<file path="config.mk">
export PLATFORM = asap7
export DESIGN_NAME = serial_adder
export DESIGN_NICKNAME = d
export VERILOG_FILES = /design/src/rtl/serial_adder_pkg.sv /design/src/rtl/full_adder.sv /design/src/rtl/serial_adder.sv
export SDC_FILE = /design/constraint.sdc
export NUM_CORES = 1
export LEC_CHECK = 0
export BUFFER_PORTS_ARGS = -buffer_cell BUFx2_ASAP7_75t_R
export CAP_MARGIN = 20
export CORE_ASPECT_RATIO = 2
export CORE_MARGIN = 0.5
export CORE_UTILIZATION = 45
export CORNER = BC
export CTS_CLUSTER_SIZE = 28
export DETAILED_ROUTE_END_ITERATION = 6
export PLACE_DENSITY = 0.67
export SLEW_MARGIN = 20
export SYNTH_ARGS = -nofsm -noshare
export SYNTH_HDL_FRONTEND = slang
export SYNTH_SLANG_ARGS = --single-unit
</file>
<file path="constraint.sdc">
# times in ps, capacitances in fF
create_clock -name clk -period 325 [get_ports clk]
set_input_delay 16.25 -clock clk [delete_from_list [all_inputs] [get_ports clk]]
set_output_delay 16.25 -clock clk [all_outputs]
set_load 0.5 [all_outputs]
</file>
<file path="src/rtl/serial_adder_pkg.sv">
// Shared definitions for the bit-serial adder: FSM state encoding, default width
// and the overflow helper used when SERIAL_ADDER_OVERFLOW_EN is defined.
package serial_adder_pkg;

  localparam int WIDTH_DEFAULT = 8;

  typedef enum logic [1:0] {
    IDLE = 2'd0,
    RUN  = 2'd1,
    DONE = 2'd2
  } state_t;

  // Two's-complement overflow: carry into the MSB disagrees with carry out of it.
  function automatic logic ovf_of(input logic carry_into_msb, input logic carry_out_msb);
    return carry_into_msb ^ carry_out_msb;
  endfunction

endpackage

</file>
<file path="src/rtl/full_adder.sv">
// One-bit combinational full adder; the serial adder reuses a single instance
// for every bit position.
module full_adder (
  input  logic a,
  input  logic b,
  input  logic cin,
  output logic s,
  output logic cout
);

  assign s    = a ^ b ^ cin;
  assign cout = (a & b) | (cin & (a ^ b));

endmodule

</file>
<file path="src/rtl/serial_adder.sv">
// Bit-serial adder, LSB first, one bit per clock. Defining SERIAL_ADDER_OVERFLOW_EN
// adds the ovf output (signed overflow of the completed addition).
module serial_adder
  import serial_adder_pkg::*;
#(
  parameter int WIDTH = WIDTH_DEFAULT
) (
  input  logic             clk,
  input  logic             reset,
  input  logic             start,
  input  logic [WIDTH-1:0] a,
  input  logic [WIDTH-1:0] b,
  input  logic             cin,
  output logic             busy,
  output logic             done,
  output logic [WIDTH-1:0] s,
  output logic             cout
`ifdef SERIAL_ADDER_OVERFLOW_EN
  ,
  output logic             ovf
`endif
);

  localparam int              CNT_W    = $clog2(WIDTH + 1);
  localparam logic [CNT_W-1:0] CNT_LAST = CNT_W'(WIDTH - 1);
  localparam logic [CNT_W-1:0] CNT_ONE  = CNT_W'(1);

  state_t           state_r;
  state_t           state_next_s;
  logic [WIDTH-1:0] a_sh_r;
  logic [WIDTH-1:0] b_sh_r;
  logic [WIDTH-1:0] s_r;
  logic [WIDTH-1:0] s_shift_s;
  logic [CNT_W-1:0] cnt_r;
  logic             carry_r;
  logic             cout_r;
  logic             busy_r;
  logic             done_r;
  logic             fa_sum_s;
  logic             fa_cout_s;
  logic             last_bit_s;

  full_adder u_full_adder (
    .a    (a_sh_r[0]),
    .b    (b_sh_r[0]),
    .cin  (carry_r),
    .s    (fa_sum_s),
    .cout (fa_cout_s)
  );

  assign last_bit_s = (cnt_r == CNT_LAST);

  // Next-state logic; start is only honoured in IDLE.
  always_comb begin
    state_next_s = state_r;
    case (state_r)
      IDLE: begin
        if (start) state_next_s = RUN;
        else       state_next_s = IDLE;
      end
      RUN: begin
        if (last_bit_s) state_next_s = DONE;
        else            state_next_s = RUN;
      end
      DONE:    state_next_s = IDLE;
      default: state_next_s = IDLE;
    endcase
  end

  // New sum bit enters at the MSB so the word is aligned after WIDTH shifts.
  always_comb begin
    s_shift_s            = s_r >> 1'b1;
    s_shift_s[WIDTH-1]   = fa_sum_s;
  end

  // State register and registered status outputs, aligned with the state.
  always_ff @(posedge clk or posedge reset) begin
    if (reset) begin
      state_r <= IDLE;
      busy_r  <= 1'b0;
      done_r  <= 1'b0;
    end else begin
      state_r <= state_next_s;
      busy_r  <= (state_next_s != IDLE);
      done_r  <= (state_next_s == DONE);
    end
  end

  // Operand capture, bit-serial datapath and result registers.
  always_ff @(posedge clk or posedge reset) begin
    if (reset) begin
      a_sh_r  <= {WIDTH{1'b0}};
      b_sh_r  <= {WIDTH{1'b0}};
      s_r     <= {WIDTH{1'b0}};
      cnt_r   <= {CNT_W{1'b0}};
      carry_r <= 1'b0;
      cout_r  <= 1'b0;
    end else begin
      case (state_r)
        IDLE: begin
          if (start) begin
            a_sh_r  <= a;
            b_sh_r  <= b;
            carry_r <= cin;
            cnt_r   <= {CNT_W{1'b0}};
          end
        end
        RUN: begin
          a_sh_r  <= a_sh_r >> 1'b1;
          b_sh_r  <= b_sh_r >> 1'b1;
          s_r     <= s_shift_s;
          carry_r <= fa_cout_s;
          cnt_r   <= cnt_r + CNT_ONE;
          if (last_bit_s) cout_r <= fa_cout_s;
        end
        default: begin
        end
      endcase
    end
  end

`ifdef SERIAL_ADDER_OVERFLOW_EN
  logic ovf_r;

  // On the MSB step carry_r is the carry into the MSB.
  always_ff @(posedge clk or posedge reset) begin
    if (reset) begin
      ovf_r <= 1'b0;
    end else if (state_r == RUN && last_bit_s) begin
      ovf_r <= ovf_of(carry_r, fa_cout_s);
    end
  end

  assign ovf = ovf_r;
`endif

  assign busy = busy_r;
  assign done = done_r;
  assign s    = s_r;
  assign cout = cout_r;

endmodule

</file>
## After elaboration in Yosys (flattened, before gate mapping)

Cells that the tools add are included.
Widths: inputs -> output; s select.

- Bits of input ports: 20
- Latch bits: 0
- Memories: 0
- Register bits: 34
- Bits in writable memories: 0
- Word-level logic and storage cells: 35
- Memory bits (read-only): 0
- Output and inout port bits: 11

- Order comparisons: 0
- Multiply operators: 0
- Divide/modulo/power cells: 0
- $add $sub $neg: 1
- Equal/unequal tests: 4
- Reduce and logical (&&, ||, !) cells: 5
- Shifts and indexed selects: 0
- Mux-type cells: 11
- Bitwise operators: 5

Operator list:

| operator | number |
|---|---|
| $pmux 8 s2 | 2 |
| $mux 8 | 2 |
| $pmux 4 s2 | 1 |
| $add 4x1->4 const B | 1 |
| $eq 4x3->1 const B | 1 |
| $mux 4 | 1 |
| $pmux 2 s2 | 1 |
| $reduce_and 2->1 | 2 |
| $reduce_bool 2->1 | 2 |
| $and 1x1->1 | 2 |
| $eq 2x1->1 const B | 1 |
| $eq 2x2->1 const B | 1 |
| $logic_not 2->1 | 1 |
| $mux 1 | 2 |
| $mux 2 | 1 |
| $ne 2x2->1 const B | 1 |
| $pmux 1 s2 | 1 |
| $xor 1x1->1 | 2 |
| $or 1x1->1 | 1 |

## Longest topological paths before layout

Gate-level depths: netlist (run 1).

- Depth in word-level cells: 4
- Depth in mapped cells: 6
- Depth with buffers taken out: 5

## Modules after synthesis

Synthesis (run 1) repeated with hierarchy kept, for this count alone.

- Cell total of the unflattened synthesis: 162
- Area, all modules: 24.319 sq um

Modules (own cells, without submodules):

| module | area an instance (sq um) | seq. area each (sq um) | instances | cells each |
|---|---|---|---|---|
| serial_adder | 23.970 | 12.510 | 1 | 159 |
| full_adder | 0.350 | 0.000 | 1 | 3 |

## Least setup slack after synthesis (run 1)

Ideal clock, no wire load.

- Path kind: register to register
- Start: register state_r[0]
- End: register a_sh_r[4]
- Arrival time: 148.9 ps
- Required time: 309.8 ps
- Stages on the path, launching flop included: 7
- Setup slack: 160.9 ps
- Clock period less this slack: 164.1 ps
- Library setup time: 15.2 ps
- Cell sequence: DFFASRHQNx1 > INVx3 > OAI21x1 > INVx2 > BUFx6f > OA211x2 > AOI21x1

- Word-level cells in the longest chain between the ends: 3

RTL lines:

| what | RTL line | source |
|---|---|---|
| start: declaration | serial_adder.sv:28 | `state_t state_r;` |
| start signal: assignment | serial_adder.sv:83 | `state_r <= state_next_s;` |
| $eq 2x1->1 / $logic_not 2->1 (equally long branches) | serial_adder.sv:99 | `case (state_r)` |
| $reduce_bool 2->1 (no line) / $ne 2x2->1 (equally long branches) | n/a |  |
| $reduce_and 2->1 (no line) | n/a |  |
| end signal: assignment | serial_adder.sv:92 | `a_sh_r <= {WIDTH{1'b0}};` |
| end signal: assignment | serial_adder.sv:109 | `a_sh_r <= a_sh_r >> 1'b1;` |
| end: declaration | serial_adder.sv:30 | `logic [WIDTH-1:0] a_sh_r;` |

Several ways; a longest one is shown, not always the timed one.
A chain may end at the register's enable or synchronous reset.

## Worst setup path in the final report (run 1)

- Start: register state_r[0]
- End: register cout_r, in the netlist cout

- Word-level cells in the longest chain between the ends: 2

RTL lines:

| what | RTL line | source |
|---|---|---|
| $eq 2x1->1 | serial_adder.sv:99 |  |
| $reduce_and 2->1 (no line) | n/a |  |
| end signal: assignment | serial_adder.sv:114 | `if (last_bit_s) cout_r <= fa_cout_s;` |
| end: declaration | serial_adder.sv:36 | `logic cout_r;` |

No other way between the ends.

==> results of run 1 <==
==> per-layer routing <==
layer | global-route usage, % | share of wire (%)
M2 | 17.7 | 37
M3 | 17.4 | 55
M4 | 2.18 | 4.6
M5 | 3.29 | 3.1
M6 | 0 | 0
M7 | 0 | 0
==> sequential cells by signal, summed over array words and instances, names as in the netlist <==
signal / flops
a_sh_r: 8
b_sh_r: 8
busy: 1
carry_r: 1
cnt_r: 4
cout: 1
done: 1
s: 8
state_r: 1
==> final timing paths <==
path / from / end / slack (ps) / cells after the start
setup / recovery: state_r[0]$_DFF_PP0_ / cout$_DFFE_PP0P_ / 130 / 5
setup reg to reg: state_r[0]$_DFF_PP0_ / cout$_DFFE_PP0P_ / 130 / 5
hold / removal: a[7] / a_sh_r[7]$_DFFE_PP0P_ / 1 / 3
hold reg to reg: a_sh_r[4]$_DFFE_PP0P_ / a_sh_r[4]$_DFFE_PP0P_ / 39 / 1
max in group asynchronous: reset / a_sh_r[4]$_DFFE_PP0P_ / 266 / 2
min in group asynchronous: reset / s[1]$_DFFE_PP0P_ / 27 / 2
==> worst max-delay path, stage by stage (launching register included) <==
cell	delay (ps)
DFFASRHQNx1	41
BUFx3	30
INVx3	15
AND2x2	43
AND5x2	36
OA21x2	17
==> kinds of logic (layout without fill, tap and decap cells) <==
| family | Yosys count | in the layout | synth area share, % |
|---|---|---|---|
| and+or+nand+nor | 32 | 32 | 12.6 |
| DFF | 33 | 33 | 52.2 |
| adders and majority gates | 1 | 1 | 0.851 |
| other | 1 | 33 | 0.182 |
| buffers and inverters | 48 | 79 | 10.9 |
| AOI/OAI and AO/OA | 50 | 50 | 23.3 |
==> timing repair <==
item,CTS,global route
gates resized for setup,0,0
endpoints found under the hold margin,2,0
hold buffers,2,0
==> area by class of cell <==
class	count	area, um2
Fill cell	305	22.2
Sequential cell	33	12.5
Multi-Input combinational cell	83	8.82
Timing Repair Buffer	34	2.51
Tap cell	76	2.22
Inverter	38	1.72
Tie cell	33	1.44
Clock buffer	7	0.612
==> cell usage in the layout (no fill, tap or decap) <==
master / count
DFFASRHQNx1: 33
INVx3: 1
OR3x1: 23
TIEHIx1: 33
OAI21x1: 2
FAx1: 1
AND3x1: 3
BUFx3: 2
AO32x1: 1
INVx2: 2
NAND2x1: 2
BUFx2: 38
AO22x1: 3
INVx1: 35
AND2x2: 2
BUFx8: 1
AOI21x1: 15
OA21x2: 9
OA211x2: 15
AO21x1: 5
OR4x1: 1
AND5x2: 1
==> through the flow <==
| stage | power (mW) | cells | utilization (%) | cell area [um2] | hold slack, ps |
|---|---|---|---|---|---|
| floorplan | 0.663 | 197 | - | 25.4 | 18.2 |
| finish | 0.795 | 304 | 57.3 | 29.8 | 1.18 |
| global route | 0.826 | 304 | 57.3 | 29.8 | 0.0940 |
| CTS | 0.798 | 304 | 57.3 | 29.8 | 0.234 |
| global placement | 0.706 | 295 | 55.8 | 29.1 | 30.1 |
| detailed placement | 0.713 | 295 | 55.8 | 29.1 | 29.9 |
==> report_power, final <==
group	internal [mW]	leakage [nW]	total [mW]	switching, mW
Sequential	0.257	3.86	0.303	0.0456
Clock	0.0384	0.413	0.0867	0.0483
Combinational	0.213	8.18	0.405	0.192
==> flow_summary.ini, run 1 <==
[placement]
numPortBuffers = 30
gp_congestion = 0.500
dp_hpwl_um = 291
place_ws_ps = 132

[power_and_ir_drop]
ir_drop_uv = 8970
p_leak_nw = 12.5
power_density_nw_per_um2 = 26600

[drt]
wl_m2_um = 151
wl_um = 413
vias = 1623
vias_per_cell = 5.34
wl_m4_um = 19
dr.pass1.iters = 2
drtIter0Drc = 51
wl_per_cell_um = 1.36
wl_m3_um = 228
final_antenna_net_count = 0
route.detailed.drc = 0

[synth]
syn_inst = 165
synth_area_per_cell_um2 = 0.145
seq_area_frac_synth_pct = 52.2
yosys_warnings = 1
yosys-top-cells-count = INVx1, DFFASRHQNx1, OR3x1
yosys-top-cells-area = DFFASRHQNx1, OR3x1, AOI21x1
yosys_most_used_dff = DFFASRHQNx1
ys_async_sr_fraction_pct = 100
yosysMostFrequentCell = INVx1
yosysTopAreaCellShare_pct = 52.2
ys_ff_latch = 33
syn-cell-area_um2 = 24.0
synth_cell_types = 22
yosysTopAreaCell = DFFASRHQNx1

[cts]
clock_latency_ps = 37
cts_setup_buffers = 0
cts_buffers = 5
clockRootBuffer = BUFx2
cts.sinks = 33
clockBufferDepth = 2
cts_tree = built
path_clk_slew_ps = 21
htree_num_levels = 2

[critical_path]
start_kind = flop
crit_arrival_ps = 222
end_kind = flop
worst-path-max-fanout = 26
critPathKind = reg -> reg
crit_required_ps = 351

[run_status]
status = complete, no violations

[die]
core_um2 = 52.1
die_area_um2 = 69.8
ios = 31
rows = 38
dieWidth_um = 6.16
die-height_um = 11.3
initial_core_util_pct = 46.1

[global_route]
overflow = 0
grt_pass1_wl_um = 709
grt_max_degree = 34
first_global_vias = 1641
grt_use_total_pct = 8.30

[run]
maxCapViolCount = 0

[sta]
rsz0062_at_grt = false
clock-skew-final_ps = 2.93
worstMarginPinSlew_ps = 201
tns_ps = 0
finalHoldViolCount = 0
fin_ws_ps = 130
fmax_mhz = 5120
finalSetupViolCount = 0
period_share_pct = 60.1
min_period_ps = 195
slew_violations = 0
slew_headroom_pct = 37.2

[cells_and_area]
drive_above_1_share_pct = 31.1
nets = 249
antenna_cells = 0
area_delta_synth_final_pct = 24.4

[min_path]
hold_path_class = in -> reg
(Power assumes the default switching activity.)
==> run 2, diff against run 1 <==
Settings changed: PLACE_DENSITY 0.67 to 0.7.
Clock period 325 ps to 158 ps, I/O delays scaled along.
==> run 2 against run 1 <==
The flow now finishes with violations (negative setup slack); core utilization is 5.3 points higher; sequential power increased by 110%; sequential share of layout area fell by 3.6 points; combinational power increased by 130%; clock skew grew 0.61 ps; global-route usage fell by 0.16 points; sequential cell count stayed put.
==> flow_summary.ini, run 2 (synthesis results as in run 1) <==
[placement]
gp_congestion = 0.503
place_ws_ps = -2.20
numPortBuffers = 30
dp_hpwl_um = 288
placed_cells = 302
place_area_um2 = 29.9

[critical_path]
end_kind = flop
crit_required_ps = 182
slowest_delay_ps = 58
start_kind = flop
crit_top_cell = INVx3
path_cells = INVx3 > OAI21x1 > INVx3 > OA211x2 > AOI21x1
critPathKind = reg -> reg
worst-path-max-fanout = 17
crit_arrival_ps = 183
crit_path_top_delay_cell = DFFASRHQNx1

[cts]
cts_tree = built
cts_buffers = 5
htree_num_levels = 2
clockBufferDepth = 2
clock_latency_ps = 37
path_clk_slew_ps = 21
clockRootBuffer = BUFx2
cts.sinks = 33

[global_route]
first_global_vias = 1785
overflow = 0
grt_use_total_pct = 8.14
grt_max_degree = 34
grt_pass1_wl_um = 716

[cells_and_area]
layout_common_cells = BUFx2, INVx1, DFFASRHQNx1, TIEHIx1, OR3x1
nFillCells = 282
drive_above_1_share_pct = 39.1
design_area_um2 = 32.6
layout_commonest_cell = BUFx2
nets = 280
final_cells = 334
antenna_cells = 0
area_delta_synth_final_pct = 35.9

[drt]
wl_um = 413
vias = 1791
dr.pass1.iters = 3
wl_per_cell_um = 1.24
vias_per_cell = 5.36
route.detailed.drc = 0
final_antenna_net_count = 0
drtIter0Drc = 54

[run]
maxCapViolCount = 0

[die]
rows = 38
die-height_um = 11.3
core_um2 = 52.1
die_area_um2 = 69.8
dieWidth_um = 6.16
initial_core_util_pct = 46.1
ios = 31

[power_and_ir_drop]
power_density_nw_per_um2 = 52700
p_leak_nw = 15.1
ir_drop_uv = 18900

[sta]
worstMarginPinSlew_ps = 78.3
min_period_ps = 159
period_share_pct = 100
fin_ws_ps = -0.736
finalHoldViolCount = 0
rsz0062_at_grt = true
clock-skew-final_ps = 3.54
slew_headroom_pct = 75.5
fmax_mhz = 6300
slew_violations = 0
finalSetupViolCount = 4

[min_path]
hold_path_class = in -> async

[run_status]
violations = negative setup slack
status = finished with violations
run 2: cell count changes in the layout (fill, tap and decap cells not counted):
cell and change:
BUFx12 +1, BUFx2 +18, BUFx3 +6, BUFx4f +1, BUFx6f +5, BUFx8 -1, INVx2 -2, INVx3 +2
run 2: stage by stage:
stage / setup TNS (ps) / power [mW] / hold slack [ps] / utilization [%]
detailed placement: -14.2 / 1.51 / 21.6 / 57.4
floorplan: -26.5 / 1.37 / 9.85 / -
finish: -1.58 / 1.72 / 4.56 / 62.6
global route: -48.2 / 1.78 / 3.21 / 62.6
CTS: 0 / 1.71 / 3.40 / 62.1
global placement: -0.593 / 1.50 / 21.7 / 57.4
run 2: final timing paths:
path / depth (start not counted) / from / slack [ps] / endpoint
setup / recovery: 5 / state_r[0]$_DFF_PP0_ / -0.7 / a_sh_r[0]$_DFFE_PP0P_
hold / removal: 4 / reset / 5 / s[3]$_DFFE_PP0P_
setup reg to reg: 5 / state_r[0]$_DFF_PP0_ / -0.7 / a_sh_r[0]$_DFFE_PP0P_
hold reg to reg: 1 / a_sh_r[5]$_DFFE_PP0P_ / 39 / a_sh_r[5]$_DFFE_PP0P_
max in group asynchronous: 4 / reset / 132 / a_sh_r[4]$_DFFE_PP0P_
min in group clk: 4 / a[7] / 5 / a_sh_r[7]$_DFFE_PP0P_
run 2: worst max-delay path, delay by kind of cell (launching register included):
| family | cells | cell delay [ps] |
|---|---|---|
| AO/OA/AOI/OAI | 3 | 60 |
| buffers and inverters | 2 | 27 |
| flip-flops | 1 | 58 |
run 2: repair_timing:
action | in CTS | in global routing
resized for setup | 2 | 1
endpoints found under the setup margin | 18 | 18
hold buffers | 21 | 0
pin swaps | 0 | 1
setup buffers | 3 | 2
hold endpoints to repair | 51 | 0
run 2: cell type report:
class	count	area (um2)	share of cell area (%)
sequential	33	12.5	38.4
multi-input combinational	83	8.82	27.1
timing repair buffer	65	5.26	16.1
tap	76	2.22	6.80
inverter	38	1.75	5.37
tie	33	1.44	4.43
clock buffer	6	0.598	1.83
run 2: where the power goes:
group	total [mW]	leakage, nW	internal (mW)	switching, mW
Combinational	0.912	10.8	0.504	0.408
Clock	0.185	0.446	0.0853	0.0994
Sequential	0.623	3.86	0.528	0.0945
Total	1.72	15.1	1.12	0.601
run 2: per-layer routing:
layer / global-route usage, % / part of all wire [%] / wire (um)
M7: 0 / 0 / 0
M6: 0 / 0 / 0
M5: 2.75 / 2.7 / 11
M4: 2.37 / 6.3 / 26
M3: 17.3 / 55 / 226
M2: 17.3 / 36 / 148
==> run 3, diff against run 2 <==
Settings changed: SETUP_SLACK_MARGIN set to 5.0.
==> run 3 against run 2 <==
The run now ends clean; sequential cell count stayed put; sequential power hardly changed; routed wire length is 6.3% higher; largest cell class unchanged; largest power group unchanged.
==> flow_summary.ini, run 3 (synthesis results as in run 1) <==
[drt]
dr.pass1.iters = 3
final_antenna_net_count = 0
wl_m2_um = 155
route.detailed.drc = 0
wl_um = 439
vias = 1823
wl_per_cell_um = 1.28
drtIter0Drc = 31
wl_m3_um = 244
vias_per_cell = 5.33
wl_m4_um = 26

[sta]
finalHoldViolCount = 0
period_share_pct = 99.4
rsz0062_at_grt = true
tns_ps = 0
clock-skew-final_ps = 3.26
slew_headroom_pct = 75.3
whs_ps = 0.373
fin_ws_ps = 1.00
slew_violations = 0
min_period_ps = 157
fmax_mhz = 6370
finalSetupViolCount = 0
worstMarginPinSlew_ps = 79.0

[power_and_ir_drop]
swShare_pct = 34.5
p_leak_nw = 16.1
p_int_mw = 1.19
power_density_nw_per_um2 = 54300
combPwrFrac_pct = 52.3
sequentialPowerShare_pct = 34.1
total_power_mw = 1.82
switching_power_mw = 0.629
p_clk_share_pct = 13.6
ir_drop_uv = 26800

[run]
maxCapViolCount = 0

[critical_path]
critPathKind = reg -> reg
end_kind = flop
slowest_delay_ps = 52
crit_required_ps = 183
reg2reg_from = state_r[0]$_DFF_PP0_
start_kind = flop
crit_arrival_ps = 182
rr_worst_depth = 5
crit_family = flip-flops
crit_path_top_delay_cell = DFFASRHQNx1
path_cells = BUFx3 > BUFx6f > OR3x1 > OA211x2 > AOI21x1
path_buf_inv = 2
rr_endpoint = a_sh_r[4]$_DFFE_PP0P_
reg2reg_slack_ps = 1
worst-path-max-fanout = 5

[cells_and_area]
design_area_um2 = 33.6
area_delta_synth_final_pct = 40.0
nets = 286
layout_commonest_cell = BUFx2
final_cells = 342
antenna_cells = 0
layout_common_cells = BUFx2, INVx1, DFFASRHQNx1, TIEHIx1, OR3x1
drive_above_1_share_pct = 41.4
nFillCells = 294
final_util_pct = 64.5

[cts]
clockBufferDepth = 2
cts_tree = built
htree_num_levels = 2
path_clk_slew_ps = 25
clockRootBuffer = BUFx2
cts.sinks = 33
cts_buffers = 5
clock_latency_ps = 39

[placement]
numPortBuffers = 30
dp_hpwl_um = 300
placed_cells = 302
gp_congestion = 0.498
place_area_um2 = 30.0
place_ws_ps = -3.90

[die]
dieWidth_um = 6.16
die_area_um2 = 69.8
ios = 31
initial_core_util_pct = 46.1
core_um2 = 52.1
rows = 38
die-height_um = 11.3

[global_route]
grt_max_degree = 34
grt_use_total_pct = 8.77
first_global_vias = 1835
grt_pass1_wl_um = 757
overflow = 0

[min_path]
hold_path_class = in -> async

[run_status]
status = complete, no violations
[run 3: per-layer routing]
layer / vias up / GRT usage [%] / share of wire, %
M2: 1010 / 18.2 / 35
M6: 0 / 0 / 0
M5: 0 / 2.93 / 3.0
M3: 80 / 19.4 / 56
M1: 711 / - / -
M4: 22 / 1.98 / 5.9
M7: - / 0 / 0
[run 3: worst max path at each step]
stage | start | endpoint | slack [ps] | cells past startpoint
finish | state_r[0]$_DFF_PP0_ | a_sh_r[4]$_DFFE_PP0P_ | 1 | 5
global placement | state_r[0]$_DFF_PP0_ | a_sh_r[0]$_DFFE_PP0P_ | -1 | 5
CTS | state_r[0]$_DFF_PP0_ | a_sh_r[4]$_DFFE_PP0P_ | 2 | 5
detailed placement | state_r[0]$_DFF_PP0_ | b_sh_r[5]$_DFFE_PP0P_ | -4 | 5
global route | done$_DFF_PP0_ | s[4]$_DFFE_PP0P_ | -1 | 5
floorplan | state_r[0]$_DFF_PP0_ | a_sh_r[4]$_DFFE_PP0P_ | -3 | 6
[run 3: area by class of cell]
class	instances	area (um2)	area share, %
clock inverter	1	0.0875	0.261
inverter	38	1.76	5.25
clock buffer	7	0.831	2.48
multi-input combinational	83	8.82	26.3
timing repair inverter	1	0.0583	0.174
tap	76	2.22	6.60
sequential	33	12.5	37.3
tie	33	1.44	4.30
timing repair buffer	70	5.85	17.4
[run 3: power groups by stage]
stage	clock [mW]	combinational (mW)	sequential [mW]
2_1_floorplan	0	0.748	0.622
3_3_place_gp	0	0.869	0.633
5_1_grt	0.258	1.00	0.630
3_5_place_dp	0	0.880	0.635
6_report	0.247	0.954	0.622
4_1_cts	0.247	0.958	0.622
[run 3: tightest hold or removal path, stage by stage]
cell and delay, ps:
BUFx2 10, BUFx2 12, INVx1 5, BUFx3 31
[run 3: what timing repair did]
item / CTS / global route
gates resized for setup: 11 / 0
hold endpoints to repair: 51 / 0
pin swaps: 11 / 6
endpoints found under the setup margin: 25 / 24
cloned: 2 / 0
setup buffers: 10 / 0
hold buffers: 21 / 0
